## src/rtl/reshape_cmd_issuer.sv

```systemverilog
// rtl/reshape_cmd_issuer.sv - host command issuer and handshake sequencer for the reshape state machine
// Purpose: accepts one host reshape command at a time, issues its one-hot
//   control code, waits for the reshape state machine to run and reach irq,
//   raises irq to the host, then drives the release code until Next_Reg.
// Ports:
//   clk, rst              single clock, synchronous active-high reset
//   cmd_valid, cmd_op     host command (0 concat, 1 split, 2 maxpool, 3 upsample)
//   cmd_ready             command accept, high only in IDLE
//   Control_Reshape       registered control word to the reshape state machine
//   State, Next_Reg       state code and irq-exit pulse from the reshape state machine
//   irq, irq_clr          level interrupt to host and its clear
//   busy, done_cnt, err   status: not idle, completed operations, sticky watchdog error
// Build option: RESHAPE_TIMEOUT_EN enables the TIMEOUT_CYCLES watchdog driving err.
module reshape_cmd_issuer #(
    parameter int TIMEOUT_CYCLES = 65535
) (
    input  logic        clk,
    input  logic        rst,
    input  logic        cmd_valid,
    input  logic [1:0]  cmd_op,
    output logic        cmd_ready,
    output logic [3:0]  Control_Reshape,
    input  logic [7:0]  State,
    input  logic        Next_Reg,
    output logic        irq,
    input  logic        irq_clr,
    output logic        busy,
    output logic [15:0] done_cnt,
    output logic        err
);
    typedef enum logic [2:0] {IDLE, ISSUE, RUN, IRQ, RELEASE} state_t;

    state_t      fsm_state, state_nxt;
    logic [3:0]  ctrl_q, ctrl_nxt;
    logic        irq_q, irq_nxt;
    logic [15:0] done_q, done_nxt;

`ifdef RESHAPE_TIMEOUT_EN
    localparam logic [31:0] TMO_LAST = 32'(TIMEOUT_CYCLES - 1);
    logic        err_q, err_nxt;
    logic [31:0] tmo_q, tmo_nxt;
`else
    // The watchdog limit has no effect when the watchdog is not built.
    if (TIMEOUT_CYCLES < 0) begin : g_timeout_unused
    end
`endif

    always_comb begin
        state_nxt = fsm_state;
        ctrl_nxt  = ctrl_q;
        irq_nxt   = irq_q;
        done_nxt  = done_q;
`ifdef RESHAPE_TIMEOUT_EN
        err_nxt   = err_q;
        tmo_nxt   = '0;
`endif
        case (fsm_state)
            IDLE: begin
                if (cmd_valid) begin
                    state_nxt = ISSUE;
                    ctrl_nxt  = 4'b0001 << cmd_op;
`ifdef RESHAPE_TIMEOUT_EN
                    err_nxt   = 1'b0;
`endif
                end
            end
            ISSUE: begin
                // ctrl_q still holds the issued one-hot code here
                if (State == {4'h0, ctrl_q}) begin
                    state_nxt = RUN;
                    ctrl_nxt  = 4'h0;
                end
            end
            RUN: begin
                if (State == 8'h0F) begin
                    state_nxt = IRQ;
                    irq_nxt   = 1'b1;
                end
            end
            IRQ: begin
                if (irq_clr) begin
                    irq_nxt = 1'b0;
`ifdef RESHAPE_TIMEOUT_EN
                    // A timed-out operation skips the release handshake
                    if (err_q) begin
                        state_nxt = IDLE;
                    end else begin
                        state_nxt = RELEASE;
                        ctrl_nxt  = 4'hF;
                    end
`else
                    state_nxt = RELEASE;
                    ctrl_nxt  = 4'hF;
`endif
                end
            end
            RELEASE: begin
                if (Next_Reg) begin
                    state_nxt = IDLE;
                    ctrl_nxt  = 4'h0;
                    done_nxt  = done_q + 16'd1;
                end
            end
            default: begin
                state_nxt = IDLE;
                ctrl_nxt  = 4'h0;
                irq_nxt   = 1'b0;
            end
        endcase
`ifdef RESHAPE_TIMEOUT_EN
        // Count only while stalled in a waiting state; any transition restarts it.
        if (state_nxt == fsm_state &&
            (fsm_state == ISSUE || fsm_state == RUN || fsm_state == RELEASE)) begin
            if (tmo_q == TMO_LAST) begin
                state_nxt = IRQ;
                ctrl_nxt  = 4'h0;
                irq_nxt   = 1'b1;
                err_nxt   = 1'b1;
            end else begin
                tmo_nxt = tmo_q + 32'd1;
            end
        end
`endif
    end

    always_ff @(posedge clk) begin
        if (rst) begin
            fsm_state <= IDLE;
            ctrl_q    <= 4'h0;
            irq_q     <= 1'b0;
            done_q    <= 16'h0000;
`ifdef RESHAPE_TIMEOUT_EN
            err_q     <= 1'b0;
            tmo_q     <= '0;
`endif
        end else begin
            fsm_state <= state_nxt;
            ctrl_q    <= ctrl_nxt;
            irq_q     <= irq_nxt;
            done_q    <= done_nxt;
`ifdef RESHAPE_TIMEOUT_EN
            err_q     <= err_nxt;
            tmo_q     <= tmo_nxt;
`endif
        end
    end

    assign cmd_ready       = (fsm_state == IDLE);
    assign busy            = (fsm_state != IDLE);
    assign Control_Reshape = ctrl_q;
    assign irq             = irq_q;
    assign done_cnt        = done_q;
`ifdef RESHAPE_TIMEOUT_EN
    assign err             = err_q;
`else
    assign err             = 1'b0;
`endif

endmodule

```

## config.mk

```make
export PLATFORM = ihp-sg13g2
export DESIGN_NAME = reshape_cmd_issuer
export DESIGN_NICKNAME = d
export VERILOG_FILES = /design/src/rtl/reshape_cmd_issuer.sv
export SDC_FILE = /design/constraint.sdc
export NUM_CORES = 1
export LEC_CHECK = 0
export ABC_CLOCK_PERIOD_IN_PS = 1320
export BUFFER_PORTS_ARGS = -buffer_cell sg13g2_buf_4
export CORE_MARGIN = 35
export CORE_UTILIZATION = 40
export DETAILED_ROUTE_END_ITERATION = 10
export GPL_ROUTABILITY_DRIVEN = 0
export SLEW_MARGIN = 0
export SYNTH_ARGS = -nofsm -noshare
export SYNTH_HDL_FRONTEND = slang
export SYNTH_SLANG_ARGS = --single-unit
```

## constraint.sdc

```tcl
create_clock -name clk -period 1.32 [get_ports clk]
set_input_delay 0 -clock clk [delete_from_list [all_inputs] [get_ports clk]]
set_output_delay 0 -clock clk [all_outputs]
set_load 0.05 [all_outputs]
```

==> results of run 1 <==
-- worst max-delay path: stages (launching register included) --
cell and delay, ps:
dfrbpq_1 230, nor2_2 100, and4_1 230, nand4_1 130, buf_1 150, or3_1 170, a21oi_1 80
-- state kept, by name (all words and copies together) (netlist names) --
register,flops
fsm_state,3
irq,1
done_cnt,16
Control_Reshape,4
-- where the power goes --
| group | switching (uW) | internal [uW] |
|---|---|---|
| clock | 150 | 140 |
| sequential | 50.6 | 1100 |
| combinational | 416 | 258 |
| total | 617 | 1500 |
-- placed cells by master (no fill, tap or decap), types with 5 or more instances in the layout --
cell type,count
buf_4,42
xor2_1,11
xnor2_1,5
nand4_1,11
inv_1,9
o21ai_1,5
dfrbpq_1,24
a221oi_1,7
nand2_1,12
nor2_1,18
and2_1,5
nor3_1,5
buf_1,12
a21oi_1,9
tiehi,24
-- stage by stage --
step / hold slack (ps) / setup WS, ps / std cells / util [%]
6_report: 6.37 / 91.0 / 228 / 55.4
5_1_grt: 3.80 / 22.1 / 228 / 55.4
4_1_cts: 1.34 / 62.4 / 226 / 55.1
3_5_place_dp: 155 / 80.6 / 219 / 53.4
3_3_place_gp: 153 / 146 / 219 / 53.4
2_1_floorplan: 112 / 2.31 / 180 / -
-- routing by layer --
metal   vias to the layer above  GRT usage, %
Metal1                      684             -
Metal2                      526          9.49
Metal3                        8          4.79
Metal4                        0             0
Metal5                        -             0
-- layout make-up --
type | count | area (um^2)
fill | 357 | 2670
sequential | 24 | 1180
multi-input combinational | 112 | 1160
timing repair buffer | 52 | 666
tie | 25 | 181
clock buffer | 5 | 72.6
inverter | 10 | 56.2
-- kinds of logic (layout without fill, tap and decap cells) --
family / after synthesis / count (layout) / synth area share, %
compound gates: 24 / 24 / 10.5
flops: 24 / 24 / 46.5
simple gates: 72 / 72 / 26.1
buf+inv: 19 / 67 / 7.17
other cells: 2 / 25 / 0.574
xor+xnor: 16 / 16 / 9.18
-- final timing paths --
path | startpoint | endpoint | slack (ps) | depth (start not counted)
max | fsm_state[0]$_SDFFE_PP0P_ | done_cnt[15]$_SDFFE_PP0P_ | 90 | 6
max reg2reg | fsm_state[0]$_SDFFE_PP0P_ | done_cnt[15]$_SDFFE_PP0P_ | 90 | 6
min reg2reg | irq$_SDFFE_PP0P_ | irq$_SDFFE_PP0P_ | 290 | 2
min | cmd_op[0] | Control_Reshape[1]$_SDFFE_PP0P_ | 6 | 3
-- what timing repair did --
item / CTS / global route
hold endpoints to repair: 4 / 0
endpoints found under the setup margin: 0 / 1
hold buffers: 2 / 0
setup buffers: 0 / 2
==> summary.md, run 1 <==
| Metric | Value |
|---|---|
| Run status | completed |
| Yosys Warn Count | 1 |
| WL Metal4 | 40 um |
| Starting density of the core | 42.2% |
| Area after DPL | 3200 um^2 |
| Synth top area cells | dfrbpq_1 46%, xor2_1 6.3%, nor2_1 5.2% |
| First-pass GRT wire length | 8.51 mm |
| Seq/Total Area, Yosys | 46.5% |
| DR vias/cell | 5.34 |
| RSZ-0062 raised after global routing | no |
| Initial antenna violation count | 0 |
| Final antenna-violating net count | 0 |
| Max_cap viols | 0 |
| Die Y | 150 um |
| Global route overflow | 0 |
| Clock Sink Count | 24 |
| Slew HR | 90.1% |
| Routed via count | 1218 |
| Die ar. | 22400 um^2 |
| Worst Path Max Fanout | 7 |
| Pre-antenna DRT Iters | 4 |
| Peak VDD IR | 5.99 mV |
| Setup CP Type | reg2reg |
| Routed WL | 5.54 mm |
| Core Region | 5990 um^2 |
| WL Metal2 | 3.44 mm |
| Final setup TNS | 0 ps |
| Static leakage | 0.181 uW |
| Total Routing Usage GR | 3.44% |
| DIE WIDTH | 150 um |
| Data arrival, critical path | 1290 ps |
| Post-route clock period utilization | 93.1% |
| Port buffer count | 37 |
| Tmin final | 1230 ps |
| Dpl hpwl | 4.72 mm |
| Share of layout cells above drive strength 1 | 21.1% |
| Startpoint Class | flip-flop |
| Cell Rows | 20 |
| Tap cell count | 0 |
| Count of final setup violators | 0 |
| Post-synth cell types | 31 |
| Root Buffer | buf_4 |
| Total Power | 2110 uW |
| Post-Syn Area | 2530 um^2 |
| Max-fanout violation count | 0 |
| Cell Pwr Density | 637 nW/um^2 |
| Worst Hold Class | in2reg |
| Max Slew Vio Count | 0 |
| Hold Fails Final Rpt | 0 |
| CTS tree | done |
| Number of global-route vias before repair | 1273 |
| Top_reg_cell synth | dfrbpq_1 |
| Register bit total from synthesis | 24 |
| Mean routed wirelength per cell | 24.3 um |
| Clock latency on the worst-skew pair | 190 ps |
| DRC | 0 |
| Clock transition at path regs | 40 ps |
| DR top layer | Metal4 |
| Worst EP required | 1380 ps |
| Antenna Cells | 0 |
| Metal3 routed WL | 2.06 mm |
| Gate Count Post-Synth | 157 |
| Synth-to-layout area growth | 31.1% |
| Largest net degree at the start of global routing | 9 |
| Longest Clk Path Bufs | 2 |
| Post-synth top cells | 24 x dfrbpq_1, 18 x nor2_1, 12 x nand2_1 |
| Post-Layout Inst Area | 3320 um^2 |
| Syn Area/Cell | 16.1 um^2 |
| H-tree depth | 2 |
| Final nets | 245 |
| Fmax | 0.814 GHz |
| Area leader, netlist | dfrbpq_1 |
| Worst-margin pin slew | 248 ps |
| CTS resizes | 0 |
| Synth top area share | 46.5% |
| DR iter-0 viols | 36 |
| Worst setup EP type | flip-flop |
| Total CTS buffers | 5 |
| Skew final | 1.73 ps |
| Count leader, synth | dfrbpq_1 |
| I/O Pins | 39 |
Power figures use the tool's default switching activity.
==> inputs of run 2 (changes only) <==
--- a/config.mk
+++ b/config.mk
@@ -7,10 +7,12 @@
 export LEC_CHECK = 0
 export ABC_CLOCK_PERIOD_IN_PS = 1320
 export BUFFER_PORTS_ARGS = -buffer_cell sg13g2_buf_4
+export CAP_MARGIN = 20
 export CORE_MARGIN = 35
 export CORE_UTILIZATION = 40
 export DETAILED_ROUTE_END_ITERATION = 10
 export GPL_ROUTABILITY_DRIVEN = 0
+export REMOVE_ABC_BUFFERS = 1
 export SLEW_MARGIN = 0
 export SYNTH_ARGS = -nofsm -noshare
 export SYNTH_HDL_FRONTEND = slang
==> run 2 against run 1 <==
Against the previous run: sequential share of layout area rose by 0.45 points; clock skew grew 0.57 ps; combinational power fell by 1%; design area is 1.3% lower; first-iteration DRC count is 56% higher; non-clock buffer count is 3 lower; final cell count down 1.3%; total power shrank 0.32%; clock power down 1%.
==> summary.md, run 2 (synthesized netlist as in run 1, its figures left out) <==
| Metric | Value |
|---|---|
| Largest net degree at the start of global routing | 9 (unchanged) |
| Data arrival, critical path | 1240 ps (-50 ps) |
| Tap cell count | 0 (unchanged) |
| Starting density of the core | 42.2% (unchanged) |
| Crit path buffers/inverters | 1 (unchanged) |
| CTS tree | done |
| Commonest cells after routing, fill and taps aside | 42 x buf_4, 24 x dfrbpq_1, 24 x tiehi |
| Final nets | 242 (-1.2%) |
| DR vias/cell | 5.47 (+2.3%) |
| Worst Hold Class | in2reg |
| CP max stage cell | dfrbpq_1 |
| Dpl hpwl | 4.54 mm (-3.9%) |
| Final antenna-violating net count | 0 (unchanged) |
| Max-fanout violation count | 0 (unchanged) |
| Core Region | 5990 um^2 (unchanged) |
| Routed via count | 1230 (+0.99%) |
| CP peak stage delay | 230 ps (about the same) |
| Worst r2r src | fsm_state[1]$_SDFFE_PP0P_ |
| Max Slew Vio Count | 0 (unchanged) |
| Clock latency on the worst-skew pair | 190 ps (about the same) |
| Final setup TNS | 0 ps (unchanged) |
| Longest Clk Path Bufs | 2 (unchanged) |
| Share of layout cells above drive strength 1 | 20.0% (-1.1 points) |
| Total Power | 2110 uW (-0.32%) |
| Static leakage | 0.186 uW (+2.8%) |
| Worst EP required | 1390 ps (about the same) |
| Clock Sink Count | 24 (unchanged) |
| Post-CTS Setup Bufs | 0 (unchanged) |
| Placed Instances | 219 (unchanged) |
| CTS resizes | 0 (unchanged) |
| Cell Pwr Density | 643 nW/um^2 (+0.95%) |
| Antenna Cells | 0 (unchanged) |
| Peak VDD IR | 7.15 mV (+19%) |
| CP startpoint | fsm_state[1]$_SDFFE_PP0P_ |
| Die ar. | 22400 um^2 (unchanged) |
| Port buffer count | 37 (unchanged) |
| Synth-to-layout area growth | 29.5% |
| Setup CP Type | reg2reg |
| Tmin final | 1170 ps (-59.8 ps) |
| Fmax | 0.855 GHz (+5.1%) |
| Mean routed wirelength per cell | 23.7 um (-2.5%) |
| Total CTS buffers | 5 (unchanged) |
| Skew final | 2.30 ps (+0.570 ps) |
| Initial antenna violation count | 0 (unchanged) |
| Hold Crit Start | cmd_op[1] |
| Worst-margin pin slew | 251 ps (+2.48 ps) |
| I/O Pins | 39 (unchanged) |
| Die Y | 150 um (unchanged) |
| Max reg flops | 16 (unchanged) |
| Max_cap viols | 0 (unchanged) |
| Final Non-Filler Cells | 225 (-1.3%) |
| Routed WL | 5.33 mm (-3.8%) |
| Worst-path cell chain | nor2_2 -> and4_1 -> buf_1 -> nand4_1 -> xor2_1 -> nor2_1 |
| Count of final setup violators | 0 (unchanged) |
| Worst setup EP type | flip-flop |
| Startpoint Class | flip-flop |
| Most common cell after layout, fill and taps aside | buf_4 |
| Clock transition at path regs | 40 ps (about the same) |
| DIE WIDTH | 150 um (unchanged) |
| H-tree depth | 2 (unchanged) |
| Slew HR | 90.0% (-0.099 points) |
| Worst Path Max Fanout | 7 (unchanged) |
| Run status | completed |
| Post-route clock period utilization | 88.6% (-4.5 points) |
| Global route overflow | 0 (unchanged) |
| First-pass GRT wire length | 7.93 mm (-6.8%) |
| Crit path max-delay family | simple AND/OR/NAND/NOR gates |
| DR iter-0 viols | 56 (+56%) |
| Number of global-route vias before repair | 1232 (-3.2%) |
| Cell Rows | 20 (unchanged) |
| Total Routing Usage GR | 3.26% (-0.18 points) |
| Hold Fails Final Rpt | 0 (unchanged) |
| Root Buffer | buf_4 |
| RSZ-0062 raised after global routing | no |
| Pre-antenna DRT Iters | 4 (unchanged) |
| DRC | 0 (unchanged) |
run 2: timing repair:
| item | in CTS | in global routing |
|---|---|---|
| endpoints found under the hold margin | 3 | 0 |
| hold buffers | 1 | 0 |
| endpoints found under the setup margin | 0 | 0 |
run 2: layout make-up:
class                      count  area, um^2
tie                           25         181
sequential                    24        1180
fill                         345        2710
inverter                      10        54.4
timing repair buffer          49         633
multi-input combinational    112        1160
clock buffer                   5        72.6
run 2: worst paths after layout:
path | end | slack (ps) | cells after the start
min | Control_Reshape[3]$_SDFFE_PP0P_ | 6 | 3
max | done_cnt[7]$_SDFFE_PP0P_ | 150 | 6
min reg2reg | irq$_SDFFE_PP0P_ | 300 | 2
max reg2reg | done_cnt[7]$_SDFFE_PP0P_ | 150 | 6
run 2: metrics by stage:
stage          area [um^2]  util, %  hold WS, ps  setup WS, ps
2_1_floorplan         2570        -         52.7          -430
3_3_place_gp          3190     53.2          148           145
3_5_place_dp          3190     53.2          149           167
4_1_cts               3270     54.7        0.838           146
5_1_grt               3270     54.7         11.2          70.1
6_report              3270     54.7         5.80           151
run 2: metal layers:
metal	up-vias	track usage, %	wire, um
Metal5	-	0	0
Metal4	0	0	50
Metal3	16	4.68	2130
Metal2	545	8.80	3150
Metal1	669	-	-
run 2: power breakdown:
part           switching [uW]  internal (uW)  total (uW)
clock                     147            140         286
combinational             408            259         667
sequential               54.4           1100        1150
total                     609           1500        2110
run 2: tightest hold or removal path, cell delays in order:
cell	delay, ps
buf_4	60
nand3_1	30
a221oi_1	60
==> inputs of run 3 (changes only) <==
--- a/config.mk
+++ b/config.mk
@@ -12,6 +12,7 @@
 export CORE_UTILIZATION = 40
 export DETAILED_ROUTE_END_ITERATION = 10
 export GPL_ROUTABILITY_DRIVEN = 0
+export PLACE_DENSITY = 0.7
 export REMOVE_ABC_BUFFERS = 1
 export SLEW_MARGIN = 0
 export SYNTH_ARGS = -nofsm -noshare
==> run 3 against run 2 <==
Against the previous run: worst setup slack lost 75 ps; total power is 0.15% higher; combinational power is 2% higher; non-clock buffer count is 2 higher; critical endpoint is now done_cnt[15]$_SDFFE_PP0P_; core utilization up 0.39 points; first-iteration DRC count decreased by 23%; global-route usage unchanged; fmax fell by 6.0%; wire length is 1.7% lower; hold slack got worse by 3.2 ps; clock skew up 2.8 ps.
==> summary.md, run 3 (synthesized netlist as in run 1, its figures left out) <==
| Metric | Value |
|---|---|
| Run status | completed |
| Post-route clock period utilization | 94.2% (+5.6 points) |
| Antenna Cells | 0 (unchanged) |
| Startpoint Class | flip-flop |
| Layout Utilization | 55.1% (+0.39 points) |
| Largest net degree at the start of global routing | 9 (unchanged) |
| Worst r2r src | fsm_state[2]$_SDFFE_PP0P_ |
| Worst setup margin | 76.2 ps (-74.6 ps) |
| Longest Clk Path Bufs | 2 (unchanged) |
| Final nets | 244 (+0.83%) |
| H-tree depth | 2 (unchanged) |
| Synth-to-layout area growth | 30.4% |
| Tap cell count | 0 (unchanged) |
| Total Power | 2110 uW (+0.15%) |
| Clock Sink Count | 24 (unchanged) |
| CTS tree | done |
| RSZ-0062 raised after global routing | no |
| Starting density of the core | 42.2% (unchanged) |
| Max-fanout violation count | 0 (unchanged) |
| Routed WL | 5.24 mm (-1.7%) |
| GR Util Metal2 | 8.98% (+0.18 points) |
| Final Non-Filler Cells | 227 (+0.89%) |
| Cell Pwr Density | 640 nW/um^2 (-0.56%) |
| Worst setup EP type | flip-flop |
| Die Y | 150 um (unchanged) |
| Max reg flops | 16 (unchanged) |
| Peak VDD IR | 7.81 mV (+9.3%) |
| Slew HR | 92.0% (+2.0 points) |
| Worst-margin pin slew | 202 ps (-49.1 ps) |
| Placed Instances | 220 (+0.46%) |
| Count of final setup violators | 0 (unchanged) |
| Metal4 usage | 0% (unchanged) |
| First-pass GRT wire length | 7.90 mm (-0.45%) |
| I/O Pins | 39 (unchanged) |
| Core Region | 5990 um^2 (unchanged) |
| Root Buffer | buf_4 |
| Pre-CTS setup slack | 102 ps (-65.3 ps) |
| R2r setup slk | 80 ps (-70 ps) |
| Most common cell after layout, fill and taps aside | buf_4 |
| Share of layout cells above drive strength 1 | 19.8% (-0.18 points) |
| Max_cap viols | 0 (unchanged) |
| Skew final | 5.14 ps (+2.84 ps) |
| Worst EP required | 1380 ps (about the same) |
| Fmax | 0.804 GHz (-6.0%) |
| Port buffer count | 37 (unchanged) |
| DR vias/cell | 5.15 (-5.7%) |
| Clock transition at path regs | 50 ps (about the same) |
| Final hold slack | 2.57 ps (-3.23 ps) |
| Hold Fails Final Rpt | 0 (unchanged) |
| Initial antenna violation count | 0 (unchanged) |
| Worst setup path endpoint | done_cnt[15]$_SDFFE_PP0P_ |
| Worst Path Max Fanout | 7 (unchanged) |
| CP startpoint | fsm_state[2]$_SDFFE_PP0P_ |
| DIE WIDTH | 150 um (unchanged) |
| Tmin final | 1240 ps (+74.6 ps) |
| Final antenna-violating net count | 0 (unchanged) |
| CTS resizes | 0 (unchanged) |
| Clock latency on the worst-skew pair | 190 ps (about the same) |
| Die ar. | 22400 um^2 (unchanged) |
| Static leakage | 0.185 uW (-0.58%) |
| Commonest cells after routing, fill and taps aside | 42 x buf_4, 24 x dfrbpq_1, 24 x tiehi |
| Post-CTS Setup Bufs | 0 (unchanged) |
| Number of global-route vias before repair | 1228 (-0.32%) |
| DRC | 0 (unchanged) |
| Routed via count | 1170 (-4.9%) |
| Worst Hold Class | in2reg |
| Data arrival, critical path | 1310 ps (+70 ps) |
| Reg-to-reg endpoint | done_cnt[15]$_SDFFE_PP0P_ |
| Pre-antenna DRT Iters | 4 (unchanged) |
| R2R cell count | 6 (unchanged) |
| Dpl hpwl | 4.48 mm (-1.4%) |
| Total CTS buffers | 5 (unchanged) |
| Mean routed wirelength per cell | 23.1 um (-2.5%) |
| Gr busiest metal | Metal2 |
| Global route overflow | 0 (unchanged) |
| Setup CP Type | reg2reg |
| Total Routing Usage GR | 3.26% (unchanged) |
| Cell Rows | 20 (unchanged) |
| DR iter-0 viols | 43 (-23%) |
| Grt Metal3 use | 4.54% (-0.14 points) |
| Max Slew Vio Count | 0 (unchanged) |
| Fill count | 352 (+2.0%) |
## run 3: how the worst min path moves through the flow
| stage | from | to | slack [ps] | cells after the start |
|---|---|---|---|---|
| 2_1_floorplan | rst | done_cnt[14]$_SDFFE_PP0P_ | 50 | 1 |
| 3_3_place_gp | rst | done_cnt[10]$_SDFFE_PP0P_ | 160 | 2 |
| 3_5_place_dp | rst | done_cnt[10]$_SDFFE_PP0P_ | 160 | 2 |
| 4_1_cts | cmd_op[0] | Control_Reshape[1]$_SDFFE_PP0P_ | 0.4 | 3 |
| 5_1_grt | cmd_op[0] | Control_Reshape[1]$_SDFFE_PP0P_ | 2 | 3 |
| 6_report | cmd_op[0] | Control_Reshape[1]$_SDFFE_PP0P_ | 3 | 3 |
## run 3: what timing repair did
item,4_1_cts,5_1_grt
hold buffers,2,0
endpoints found under the hold margin,4,0
endpoints found under the setup margin,0,0
## run 3: power by group
group	total [uW]	switching (uW)	internal (uW)
Combinational	678	414	264
Sequential	1150	47.3	1100
Clock	286	146	140
## run 3: final cells by class
class | instances | area [um^2] | area share, %
clock buffers | 5 | 72.6 | 2.20
flip-flops and latches | 24 | 1180 | 35.6
tie cells | 25 | 181 | 5.50
multi-input cells | 112 | 1160 | 35.1
repair buffers | 51 | 657 | 19.9
inverters | 10 | 54.4 | 1.65
## run 3: stage by stage
step | setup TNS, ps | area [um^2]
floorplan | -857 | 2570
global route | 0 | 3300
detailed placement | 0 | 3190
CTS | 0 | 3300
global placement | 0 | 3190
finish | 0 | 3300
## run 3: worst max-delay path, stage by stage, from the launching register on
cell	delay (ps)
dfrbpq_1	230
and2_2	140
and4_1	220
nand4_1	130
buf_1	150
or3_1	170
a21oi_1	70
## run 3: metal layers
| metal | share of wire (%) | vias to the layer above | routed length, um |
|---|---|---|---|
| Metal1 | - | 674 | - |
| Metal2 | 62 | 490 | 3250 |
| Metal5 | 0 | - | 0 |
| Metal4 | 0.59 | 0 | 31 |
| Metal3 | 37 | 6 | 1960 |
